### src/rtl/fetch_align_ctrl.sv
`timescale 1ns/1ps
// Instruction fetch aligner for the C extension: buffers one icache word and
// presents 16-bit or 32-bit instructions at halfword-aligned PCs, stitching straddlers.
module fetch_align_ctrl #(
  parameter int          XLEN      = 32,
  parameter logic [31:0] INSTR_NOP = 32'h0000_0013
) (
  input  logic            clk,
  input  logic            rst,
  input  logic [XLEN-1:0] pc_i,
  input  logic            redirect_i,
  input  logic            flush_i,
  input  logic            stall_i,
  input  logic            word_valid_i,
  input  logic [31:0]     word_i,
  output logic            fetch_req_o,
  output logic [XLEN-1:0] fetch_addr_o,
  output logic            req_kill_o,
  output logic [31:0]     instr_o,
  output logic            instr_valid_o,
  output logic            is_comp_o,
  output logic            stall_o
);

  typedef enum logic [1:0] {S_LOOKUP, S_WAIT, S_CROSS, S_HOLD} state_t;

  localparam logic [XLEN-3:0] TAG_ONE = {{(XLEN-3){1'b0}}, 1'b1};

  state_t          state_reg;
  state_t          state_next;

  logic [31:0]     buf_word_q;
  logic [XLEN-3:0] buf_tag_q;
  logic            buf_vld_q;
  logic [15:0]     half_q;
  logic [31:0]     hold_q;
  logic [XLEN-3:0] addr_tag_q;

  logic [XLEN-3:0] pc_tag;
  logic [15:0]     parcel [2];
  logic [15:0]     h;
  logic            hit;
  logic            h_is32;
  logic            straddle;
  logic            kill;
  logic            unused_pc_lsb;

  genvar gi;
  generate
    for (gi = 0; gi < 2; gi++) begin : g_parcel
      assign parcel[gi] = buf_word_q[16*gi +: 16];
    end
  endgenerate

  assign pc_tag        = pc_i[XLEN-1:2];
  assign unused_pc_lsb = pc_i[0];
  assign hit           = buf_vld_q && (buf_tag_q == pc_tag);
  assign h             = pc_i[1] ? parcel[1] : parcel[0];
  assign h_is32        = (h[1:0] == 2'b11);
  assign straddle      = h_is32 && pc_i[1];
  assign kill          = redirect_i || flush_i;

  always_ff @(posedge clk) begin
    if (rst) begin
      state_reg <= S_LOOKUP;
    end else begin
      state_reg <= state_next;
    end
  end

  always_comb begin
    state_next = state_reg;
    if (kill) begin
      state_next = S_LOOKUP;
    end else begin
      case (state_reg)
        S_LOOKUP: begin
          if (!hit) begin
            state_next = S_WAIT;
          end else if (straddle) begin
            state_next = S_CROSS;
          end
        end
        S_WAIT:  if (word_valid_i) state_next = S_LOOKUP;
        S_CROSS: if (word_valid_i) state_next = S_HOLD;
        S_HOLD:  if (!stall_i) state_next = S_LOOKUP;
        default: state_next = S_LOOKUP;
      endcase
    end
  end

  // A redirect leaves the buffer intact and drops any acknowledge arriving with it.
  always_ff @(posedge clk) begin
    if (rst) begin
      buf_word_q <= '0;
      buf_tag_q  <= '0;
      buf_vld_q  <= 1'b0;
      half_q     <= '0;
      hold_q     <= '0;
      addr_tag_q <= '0;
    end else if (flush_i) begin
      buf_vld_q <= 1'b0;
    end else if (!redirect_i) begin
      case (state_reg)
        S_LOOKUP: begin
          if (!hit) begin
            addr_tag_q <= pc_tag;
          end else if (straddle) begin
            half_q     <= h;
            addr_tag_q <= buf_tag_q + TAG_ONE;
          end
        end
        S_WAIT: begin
          if (word_valid_i) begin
            buf_word_q <= word_i;
            buf_tag_q  <= addr_tag_q;
            buf_vld_q  <= 1'b1;
          end
        end
        S_CROSS: begin
          if (word_valid_i) begin
            hold_q     <= {word_i[15:0], half_q};
            buf_word_q <= word_i;
            buf_tag_q  <= addr_tag_q;
            buf_vld_q  <= 1'b1;
          end
        end
        default: ;
      endcase
    end
  end

  always_comb begin
    instr_o       = INSTR_NOP;
    instr_valid_o = 1'b0;
    is_comp_o     = 1'b0;
    if (!rst) begin
      case (state_reg)
        S_LOOKUP: begin
          if (hit && !straddle) begin
            instr_valid_o = 1'b1;
            if (h_is32) begin
              instr_o = buf_word_q;
            end else begin
              instr_o   = {16'h0000, h};
              is_comp_o = 1'b1;
            end
          end
        end
        S_HOLD: begin
          instr_o       = hold_q;
          instr_valid_o = 1'b1;
        end
        default: ;
      endcase
    end
  end

  assign fetch_req_o  = !rst && !kill && ((state_reg == S_WAIT) || (state_reg == S_CROSS));
  assign fetch_addr_o = {addr_tag_q, 2'b00};
  assign req_kill_o   = !rst && kill;
  assign stall_o      = ~instr_valid_o;

endmodule
### config.mk
export PLATFORM = ihp-sg13g2
export DESIGN_NAME = fetch_align_ctrl
export DESIGN_NICKNAME = d
export VERILOG_FILES = /design/src/rtl/fetch_align_ctrl.sv
export SDC_FILE = /design/constraint.sdc
export NUM_CORES = 1
export LEC_CHECK = 0
export ABC_AREA = 0
export BUFFER_PORTS_ARGS = -buffer_cell sg13g2_buf_2
export CAP_MARGIN = 20
export CORE_MARGIN = 25
export CORE_UTILIZATION = 45
export CTS_BUF_LIST = sg13g2_buf_8
export DETAILED_ROUTE_END_ITERATION = 10
export HOLD_SLACK_MARGIN = 0.03
export PLACE_DENSITY = 0.65
export SYNTH_ARGS = -nofsm -noshare
export SYNTH_HDL_FRONTEND = slang
export SYNTH_SLANG_ARGS = --single-unit
export TNS_END_PERCENT = 30
### constraint.sdc
create_clock -name clk -period 4.6 [get_ports clk]
set_input_delay 0.46 -clock clk [delete_from_list [all_inputs] [get_ports clk]]
set_output_delay 0.46 -clock clk [all_outputs]
set_load 0.02 [all_outputs]
==> results of run 1 <==
## cells in the final DEF, fill, tap and decap left out, types with 2 or more instances in the layout
cell / synthesis / routed
nor2b_1: 15 / 15
inv_1: 27 / 42
and3_1: 3 / 3
buf_2: 18 / 135
nor2_1: 26 / 26
xor2_1: 6 / 6
nor3_1: 28 / 28
nor4_1: 14 / 14
and4_1: 5 / 5
xnor2_1: 46 / 46
a21oi_1: 149 / 149
or2_1: 2 / 2
a22oi_1: 13 / 13
tielo: 1 / 2
nand3_1: 13 / 13
o21ai_1: 53 / 53
mux2_1: 37 / 37
buf_8: 17 / 49
dfrbpq_1: 143 / 143
nand4_1: 35 / 35
nand2_1: 230 / 230
tiehi: 1 / 143
or4_1: 17 / 17
a21o_1: 23 / 23
or3_1: 7 / 7
buf_1: 72 / 96
and2_1: 20 / 20
## metrics by stage
step	instance area (µm²)	total power, mW	setup WS (ps)	instances	hold WS [ps]
2_1_floorplan	16600	1.80	2490	1172	270
5_1_grt	18600	3.14	1450	1355	274
3_5_place_dp	17400	1.85	1750	1291	283
6_report	18600	3.05	1650	1355	291
3_3_place_gp	17400	1.85	1770	1291	278
4_1_cts	18600	3.06	1680	1355	283
## cells by family (layout without fill, tap and decap cells)
logic type	Yosys count	after routing
AO/OA/AOI/OAI	238	238
XOR/XNOR	52	52
buffers and inverters	139	322
flip-flops	143	143
multiplexers	37	37
other	2	145
AND/OR/NAND/NOR	418	418
## power by group through the flow
stage	clock network (mW)	logic, mW	registers [mW]
4_1_cts	1.22	0.131	1.71
3_3_place_gp	0	0.129	1.72
5_1_grt	1.29	0.146	1.71
3_5_place_dp	0	0.130	1.72
6_report	1.21	0.132	1.71
2_1_floorplan	0	0.0688	1.73
## worst min-delay path by stage
| stage | slack, ps | endpoint | startpoint | cells past startpoint |
|---|---|---|---|---|
| 4_1_cts | 280 | buf_vld_q$_SDFFE_PP0P_ | flush_i | 2 |
| 2_1_floorplan | 270 | half_q[0]$_SDFFE_PP0P_ | half_q[0]$_SDFFE_PP0P_ | 2 |
| 3_3_place_gp | 280 | hold_q[1]$_SDFFE_PP0P_ | half_q[1]$_SDFFE_PP0P_ | 2 |
| 5_1_grt | 270 | buf_vld_q$_SDFFE_PP0P_ | flush_i | 2 |
| 3_5_place_dp | 280 | hold_q[0]$_SDFFE_PP0P_ | half_q[0]$_SDFFE_PP0P_ | 2 |
| 6_report | 290 | hold_q[5]$_SDFFE_PP0P_ | half_q[5]$_SDFFE_PP0P_ | 2 |
## layer usage
layer   up-vias  part of all wire  GRT usage
Metal3      137              0.48      0.149
Metal1     4092                 -          -
Metal4        0             0.024   0.000552
Metal2     3583              0.50      0.202
Metal5        -                 0          0
## tightest hold or removal path, cell delays in order, from the launching register on
cell and delay, ps:
dfrbpq_1 170, nand2_1 30, a21oi_1 50
## area by class of cell
cell class	count	area [µm²]	share of cell area
sequential	143	7010	0.376
inverter	27	147	0.00788
timing repair buffer	231	1920	0.103
clock buffer	49	1160	0.0620
tie	145	1050	0.0564
multi-input combinational	745	7280	0.391
clock inverter	15	81.6	0.00438
==> impl_metrics.csv, run 1 <==
group,metric,value,unit
run_status,status,"finished with violations",
run_status,violations,"max-fanout violations",
global_route,grt_usage,0.0865,
detailed_routing,wl_metal3,17500,µm
pwr,pwr-share-seq,0.561,
global_route,grt_pass1_wl,55100,µm
hold_path,min-delay-path-class,"register to register",
sta,relSlewSlack,0.736,
detailed_routing,wl_metal2,18100,µm
yosys,synth_common_cells,"nand2_1 (230), a21oi_1 (149), dfrbpq_1 (143)",
cts,ctsResizeCount,0,
yosys,synthFlopType,"dfrbpq_1",
yosys,synth-xor-area-share,0.0484,
floorplanning,core,33700,µm²
sta,period_needed,2950,ps
cts,cts.clk_slew.worst_paths,20,ps
setup_path,crit_fanout,8,
detailed_routing,wl,36400,µm
floorplanning,start_util,0.463,
sta,setup_viol,0,
global_route,grt_pass1_vias,7971,
place,place_congestion,0.531,
pwr,power.density,164,nW/µm²
setup_path,r2r_slack,2260,ps
finish,final_core_util,0.553,
sta,clock_skew,7.87,ps
global_route,grt_max_degree,17,
finish,top_regs,"buf_word_q x32, hold_q x32",
setup_path,cp_cell_sequence,"xnor2_1 -> nand4_1 -> or4_1 -> nor4_1 -> nor2b_1 -> buf_1 -> buf_1 -> a21o_1 -> buf_2",
yosys,synth-compound-area-share,0.145,
detailed_routing,drt_first_pass_iters,4,
setup_path,cp_common_cell,"buf_1",
cts,cts_hold_buf,0,
cts,cts_max_path_buffers,3,
yosys,synth_area_leaders,"dfrbpq_1 (45%), nand2_1 (11%), a21oi_1 (8.7%)",
sta,report.final.slew_viol_count,0,
finish,area_growth,19.5,%
yosys,synth-simple-area-share,0.230,
floorplanning,dieWidth,236,µm
finish,nNetsFinal,1412,
pwr,power_switching,509,µW
cts,cts_buffers,49,
yosys,ys_types,31,
cts,clock_latency,310,ps
yosys,synth_top_cell_area_share,0.449,
global_route,grt-ovfl-total,0,
pwr,swShare,0.167,
cts,cts_setup_buffers,0,
detailed_routing,antenna_left,0,
place,place_hpwl,29300,µm
setup_path,r2r_start,"buf_tag_q[23]$_SDFFE_PP0P_",
setup_path,setup.worst_path.end_class,"primary output",
finish,drive_gt1_frac,0.137,
setup_path,cp_num_buf_inv,3,
pwr,intPower,2.54,mW
sta,period_share,0.641,
yosys,synth_comb_area_leader,"simple AND/OR/NAND/NOR gates",
yosys,synthMuxAreaShare,0.0430,
setup_path,worst_path_max_delay_cell,"or4_1",
cts,tritoncts_num_sinks,143,
pwr,pwr-share-clk,0.396,
sta,drv_fanout,1,
setup_path,crit_end,"instr_o[26]",
sta,rsz0062_at_grt,"false",
finish,fillCellCount,1959,
setup_path,r2r_cells,8,
floorplanning,ios,139,
setup_path,cp_data_required_time,4140,ps
yosys,yosysWarnings,1,
yosys,yosys.area.top_type,"dfrbpq_1",
sta,max_freq,339,MHz
sta,hold_viol,0,
floorplanning,rows,48,
setup_path,critPathLaunch,"buf_tag_q[23]$_SDFFE_PP0P_",
floorplanning,tap_cells,0,
setup_path,worstSetupPathType,"register to primary output",
sta,worst-slew-pin-transition,662,ps
cts,h-tree-depth,5,
setup_path,startpoint_type,"register",
detailed_routing,via_per_inst,5.77,
cts,cts_tree,"built",
finish,insertedDiodeCount,0,
place,port_buffers,135,
setup_path,critPathTopFamily,"simple AND/OR/NAND/NOR gates",
detailed_routing,wl_metal4,871,µm
run,drv_cap,0,
detailed_routing,drc_errors,0,
setup_path,cpPeakStageDelay,360,ps
yosys,synthesis.instances,1029,
yosys,synth-seq-cells,143,
pwr,cellLeakagePower,1010,nW
yosys,seq_area_frac_synth,0.449,
sta,tns,0,ps
floorplanning,die_h,236,µm
detailed_routing,avgRoutedWirePerCell,26.9,µm
global_route,antenna_found_initial,0,
detailed_routing,num_vias,7812,
detailed_routing,drt_iter0_markers,387,
setup_path,r2r_end,"addr_tag_q[19]$_SDFFE_PP0P_",
floorplanning,die-area,55800,µm²
setup_path,crit_cells,9,
pwr,vdd_ir_drop_max,0.00226,V
pwr,p_comb_frac,0.043,
setup_path,cp.arrival,2490,ps
yosys,synth_most_common_cell,"nand2_1",
yosys,syn_area_per_cell,15.2,µm²
yosys,syn_area,15600,µm²
cts,cts_root_buf,"buf_8",
(Power assumes the default switching activity.)
==> run 2, diff against run 1 <==
Settings changed: PLACE_DENSITY 0.65 to 0.68.
Clock period 4.6 ns to 2.7 ns, I/O delays scaled along.
==> run 2 against run 1 <==
Net effect:
- the flow still finishes with violations (max-fanout violations)
- critical path type unchanged
- design area is 0.24% higher
- first-iteration DRC count is 2.8% lower
- critical path depth is 1 lower
- hold slack worse by 180 ps
- non-clock buffer count is 5 higher
- critical endpoint is now instr_o[30]
- clock power is 69% higher
==> impl_metrics.csv, run 2 (synthesis gave the netlist of run 1 again) <==
group,metric,value,unit
setup_path,cp_data_required_time,2430,ps
setup_path,cp_cell_sequence,"xnor2_1 -> nand4_1 -> or4_1 -> nor4_1 -> nor2b_2 -> buf_1 -> a21o_1 -> buf_2",
detailed_routing,avgRoutedWirePerCell,26.5,µm
finish,nNetsFinal,1417,
run,drv_cap,0,
cts,tritoncts_num_sinks,143,
detailed_routing,num_vias,7837,
floorplanning,rows,48,
pwr,pwr-share-seq,0.561,
floorplanning,die-area,55800,µm²
sta,period_needed,2480,ps
setup_path,r2r_slack,620,ps
finish,area_growth,19.8,%
sta,drv_fanout,1,
setup_path,cp.arrival,2210,ps
detailed_routing,antenna_left,0,
pwr,p_comb_frac,0.043,
sta,fin_hold_ws,110,ps
setup_path,r2r_end,"addr_tag_q[22]$_SDFFE_PP0P_",
floorplanning,core,33700,µm²
pwr,vdd_ir_drop_max,0.00878,V
pwr,power_switching,863,µW
sta,rsz0062_at_grt,"false",
pwr,pwr-share-clk,0.396,
setup_path,crit_fanout,8,
finish,top_regs,"buf_word_q x32, hold_q x32",
global_route,grt_pass1_vias,8078,
hold_path,min_from,"flush_i",
floorplanning,ios,139,
setup_path,startpoint_type,"register",
sta,clock_skew,8.41,ps
cts,clock_latency,310,ps
finish,insertedDiodeCount,0,
setup_path,setup.worst_path.end_class,"primary output",
detailed_routing,drc_errors,0,
cts,cts_tree,"built",
global_route,grt-ovfl-total,0,
hold_path,hold_path_depth,2,
finish,layout_common_cells,"nand2_1 (230), a21oi_1 (149), dfrbpq_1 (143), tiehi (143), buf_2 (138)",
sta,hold_viol,0,
detailed_routing,wl,36100,µm
floorplanning,start_util,0.463,
cts,cts_root_buf,"buf_8",
cts,cts.clk_slew.worst_paths,30,ps
global_route,antenna_found_initial,0,
pwr,total_power,5.19,mW
global_route,grt_max_degree,17,
global_route,grt_usage,0.0856,
run_status,status,"finished with violations",
finish,drive_gt1_frac,0.139,
floorplanning,die_h,236,µm
place,place_area,17400,µm²
finish,fillCellCount,1973,
floorplanning,tap_cells,0,
place,place_hpwl,28900,µm
floorplanning,dieWidth,236,µm
pwr,swShare,0.166,
hold_path,min-delay-path-class,"input port to register",
sta,relSlewSlack,0.769,
pwr,cellLeakagePower,1010,nW
detailed_routing,drt_first_pass_iters,4,
cts,h-tree-depth,5,
setup_path,cpPeakStageDelay,350,ps
hold_path,min_to,"buf_vld_q$_SDFFE_PP0P_",
sta,max_freq,403,MHz
cts,cts_max_path_buffers,3,
global_route,grt_pass1_wl,54500,µm
detailed_routing,drt_iter0_markers,376,
sta,tns,0,ps
setup_path,r2r_start,"buf_tag_q[7]$_SDFFE_PP0P_",
place,port_buffers,135,
pwr,power.density,278,nW/µm²
sta,report.final.slew_viol_count,0,
place,place_congestion,0.532,
sta,period_share,0.920,
run_status,violations,"max-fanout violations",
pwr,intPower,4.33,mW
setup_path,worstSetupPathType,"register to primary output",
finish,finalInstanceArea,18700,µm²
sta,setup_viol,0,
setup_path,worst_path_max_delay_cell,"or4_1",
finish,layout_commonest_cell,"nand2_1",
cts,cts_setup_buffers,0,
sta,worst-slew-pin-transition,580,ps
setup_path,r2r_cells,8,
detailed_routing,via_per_inst,5.76,
cts,cts_buffers,49,
[run 2: how the worst max path moves through the flow]
stage	start	end	slack, ps	cells past startpoint
6_report	buf_tag_q[2]$_SDFFE_PP0P_	instr_o[30]	220	8
5_1_grt	buf_tag_q[23]$_SDFFE_PP0P_	instr_o[27]	20	8
4_1_cts	buf_tag_q[2]$_SDFFE_PP0P_	instr_o[27]	120	8
3_5_place_dp	pc_i[4]	instr_o[27]	380	9
3_3_place_gp	pc_i[28]	instr_o[27]	410	9
2_1_floorplan	pc_i[4]	instr_o[10]	970	8
[run 2: area by class of cell]
class,instances,area [µm²],area share
Tie cell,145,1050,0.0563
Inverter,27,147,0.00786
Clock buffer,49,1160,0.0618
Timing Repair Buffer,236,1960,0.105
Multi-Input combinational cell,745,7280,0.390
Sequential cell,143,7010,0.375
Clock inverter,15,81.6,0.00437
[run 2: repair_timing]
| action | in CTS | in global routing |
|---|---|---|
| resized for setup | 0 | 1 |
| hold buffers | 0 | 0 |
| setup endpoints to repair | 0 | 8 |
[run 2: power by group through the flow]
stage	sequential [mW]	clock (mW)	combinational [mW]
after floorplan	2.94	0	0.117
after global placement	2.94	0	0.218
after detailed placement	2.94	0	0.220
after CTS	2.92	2.07	0.221
after global routing	2.92	2.18	0.248
final	2.92	2.05	0.224
[run 2: routing by layer]
| metal | wire (µm) | GRT usage | vias to the layer above |
|---|---|---|---|
| Metal5 | 0 | 0 | - |
| Metal4 | 991 | 0.00142 | 0 |
| Metal3 | 17000 | 0.143 | 133 |
| Metal2 | 18100 | 0.204 | 3604 |
| Metal1 | - | - | 4100 |
[run 2: worst max-delay path, delay by kind of cell, from the launching register on]
family / cells / cell delay, ps
flops: 1 / 240
compound gates: 1 / 160
simple gates: 4 / 1040
xor+xnor: 1 / 180
buf+inv: 2 / 310
[run 2: through the flow]
| step | util | setup slack (ps) | cells |
|---|---|---|---|
| floorplan | - | 970 | 1172 |
| global placement | 0.518 | 409 | 1296 |
| detailed placement | 0.518 | 375 | 1296 |
| CTS | 0.554 | 123 | 1360 |
| global route | 0.555 | 15.3 | 1360 |
| finish | 0.555 | 217 | 1360 |
==> run 3, diff against run 2 <==
Settings changed: CELL_PAD_IN_SITES_DETAIL_PLACEMENT set to 1, CELL_PAD_IN_SITES_GLOBAL_PLACEMENT set to 2, CORE_UTILIZATION 45 to 35, PLACE_DENSITY 0.68 to 0.79.
==> run 3 against run 2 <==
Net effect:
- the run still ends with max-fanout violations unresolved
- power grew 0.62%
- wire length grew 14%
- clock skew is 1.9 ps higher
- die area up 22%
- non-clock buffer count is 8 higher
- count of clock-buffer cells in the layout unchanged
- final cell count is 0.59% higher
- sequential power barely moved
- setup slack worse by 10 ps
- register-to-register slack got worse by 20 ps
- largest power group unchanged
==> impl_metrics.csv, run 3 (synthesis gave the netlist of run 1 again) <==
group,metric,value,unit
setup_path,worstSetupPathType,"register to primary output",
sta,relSlewSlack,0.767,
cts,cts_buffers,49,
detailed_routing,avgRoutedWirePerCell,30.0,µm
floorplanning,die-area,68200,µm²
setup_path,setup.worst_path.end_class,"primary output",
sta,period_share,0.924,
global_route,grt_max_degree,17,
floorplanning,die_h,261,µm
setup_path,critPathLaunch,"buf_tag_q[24]$_SDFFE_PP0P_",
finish,insertedDiodeCount,0,
global_route,antenna_found_initial,0,
finish,layout_commonest_cell,"nand2_1",
place,port_buffers,135,
floorplanning,core,43800,µm²
detailed_routing,drc_errors,0,
finish,final_core_util,0.429,
detailed_routing,num_vias,7753,
setup_path,crit_fanout,8,
detailed_routing,drt_iter0_markers,326,
finish,top_regs,"buf_word_q x32, hold_q x32",
hold_path,min-delay-path-class,"input port to register",
floorplanning,tap_cells,0,
setup_path,crit_end,"instr_o[28]",
cts,h-tree-depth,5,
global_route,grt_usage,0.0795,
setup_path,r2r_slack,600,ps
setup_path,r2r_cells,8,
global_route,grt_pass1_vias,8409,
pwr,power.density,278,nW/µm²
cts,cts.clk_slew.worst_paths,30,ps
place,place_ws,324,ps
cts,clock_latency,310,ps
setup_path,r2r_end,"addr_tag_q[20]$_SDFFE_PP0P_",
finish,nNetsFinal,1425,
cts,tritoncts_num_sinks,143,
global_route,grt-ovfl-total,0,
finish,layout_common_cells,"nand2_1 (230), a21oi_1 (149), dfrbpq_1 (143), tiehi (143), buf_2 (141)",
floorplanning,rows,55,
sta,setup_viol,0,
sta,fin_ws,206,ps
finish,fillCellCount,3153,
finish,drive_gt1_frac,0.141,
finish,area_growth,20.3,%
setup_path,r2r_start,"buf_tag_q[27]$_SDFFE_PP0P_",
sta,max_freq,401,MHz
setup_path,startpoint_type,"register",
setup_path,cp.arrival,2220,ps
sta,clock_skew,10.3,ps
finish,finalInstanceArea,18800,µm²
sta,period_needed,2490,ps
pwr,cellLeakagePower,1520,nW
sta,worst-slew-pin-transition,584,ps
run,drv_cap,0,
detailed_routing,wl,41000,µm
global_route,grt_pass1_wl,62100,µm
detailed_routing,drt_first_pass_iters,4,
cts,cts_root_buf,"buf_8",
detailed_routing,via_per_inst,5.67,
floorplanning,dieWidth,261,µm
place,place_area,17500,µm²
floorplanning,start_util,0.356,
setup_path,cp_data_required_time,2430,ps
run_status,status,"finished with violations",
sta,drv_fanout,1,
detailed_routing,antenna_left,0,
run_status,violations,"max-fanout violations",
sta,report.final.slew_viol_count,0,
place,place_congestion,0.515,
floorplanning,ios,139,
cts,cts_tree,"built",
place,place_hpwl,33200,µm
pwr,vdd_ir_drop_max,0.00744,V
sta,hold_viol,0,
cts,cts_max_path_buffers,3,
[run 3: cell types whose count changed in the layout (fill, tap and decap cells not counted)]
| cell | previous run | this run |
|---|---|---|
| buf_8 | 49 | 51 |
| buf_2 | 138 | 141 |
| nor2b_1 | 14 | 15 |
| nor2b_2 | 1 | 0 |
| buf_1 | 98 | 101 |
[run 3: stage by stage]
stage | hold WS, ps | setup TNS [ps] | total power [mW] | instances
2_1_floorplan | 270 | 0 | 3.06 | 1172
3_3_place_gp | 278 | 0 | 3.17 | 1303
3_5_place_dp | 284 | 0 | 3.17 | 1303
4_1_cts | 105 | 0 | 5.25 | 1367
5_1_grt | 109 | -37.6 | 5.39 | 1368
6_report | 136 | 0 | 5.23 | 1368
[run 3: timing repair]
action,CTS,global route
setup buffers,0,1
setup endpoints to repair,0,15
resized for setup,0,1
hold buffers,0,0
[run 3: report_power, final]
| part | switching (mW) | internal, mW |
|---|---|---|
| Sequential | 0.0137 | 2.90 |
| Combinational | 0.147 | 0.0856 |
| Clock | 0.733 | 1.34 |
| Total | 0.894 | 4.33 |
[run 3: area by class of cell]
class,instances,area [µm²],area share
Multi-Input combinational cell,745,7280,0.388
Tie cell,145,1050,0.0560
Clock buffer,49,1160,0.0615
Timing Repair Buffer,244,2060,0.110
Inverter,27,147,0.00782
Sequential cell,143,7010,0.373
Clock inverter,15,81.6,0.00435
[run 3: metal layers]
layer	up-vias	global-route usage	wire [µm]
Metal5	-	0	18
Metal4	2	0	272
Metal3	53	0.133	19000
Metal2	3566	0.191	21700
Metal1	4132	-	-
[run 3: critical path, stage by stage (launching register included)]
cell	delay, ps
dfrbpq_1	230
xnor2_1	200
nand4_1	200
or4_1	360
nor4_1	200
nor2b_1	140
buf_2	160
buf_1	180
a21o_1	140
buf_2	100
[run 3: worst min-delay path by stage]
stage | start | to | slack (ps) | cells after the start
2_1_floorplan | half_q[0]$_SDFFE_PP0P_ | half_q[0]$_SDFFE_PP0P_ | 270 | 2
3_3_place_gp | half_q[10]$_SDFFE_PP0P_ | hold_q[10]$_SDFFE_PP0P_ | 280 | 2
3_5_place_dp | half_q[14]$_SDFFE_PP0P_ | hold_q[14]$_SDFFE_PP0P_ | 280 | 2
4_1_cts | word_i[19] | buf_word_q[19]$_SDFFE_PP0P_ | 110 | 3
5_1_grt | word_i[26] | buf_word_q[26]$_SDFFE_PP0P_ | 110 | 3
6_report | word_i[26] | buf_word_q[26]$_SDFFE_PP0P_ | 140 | 3
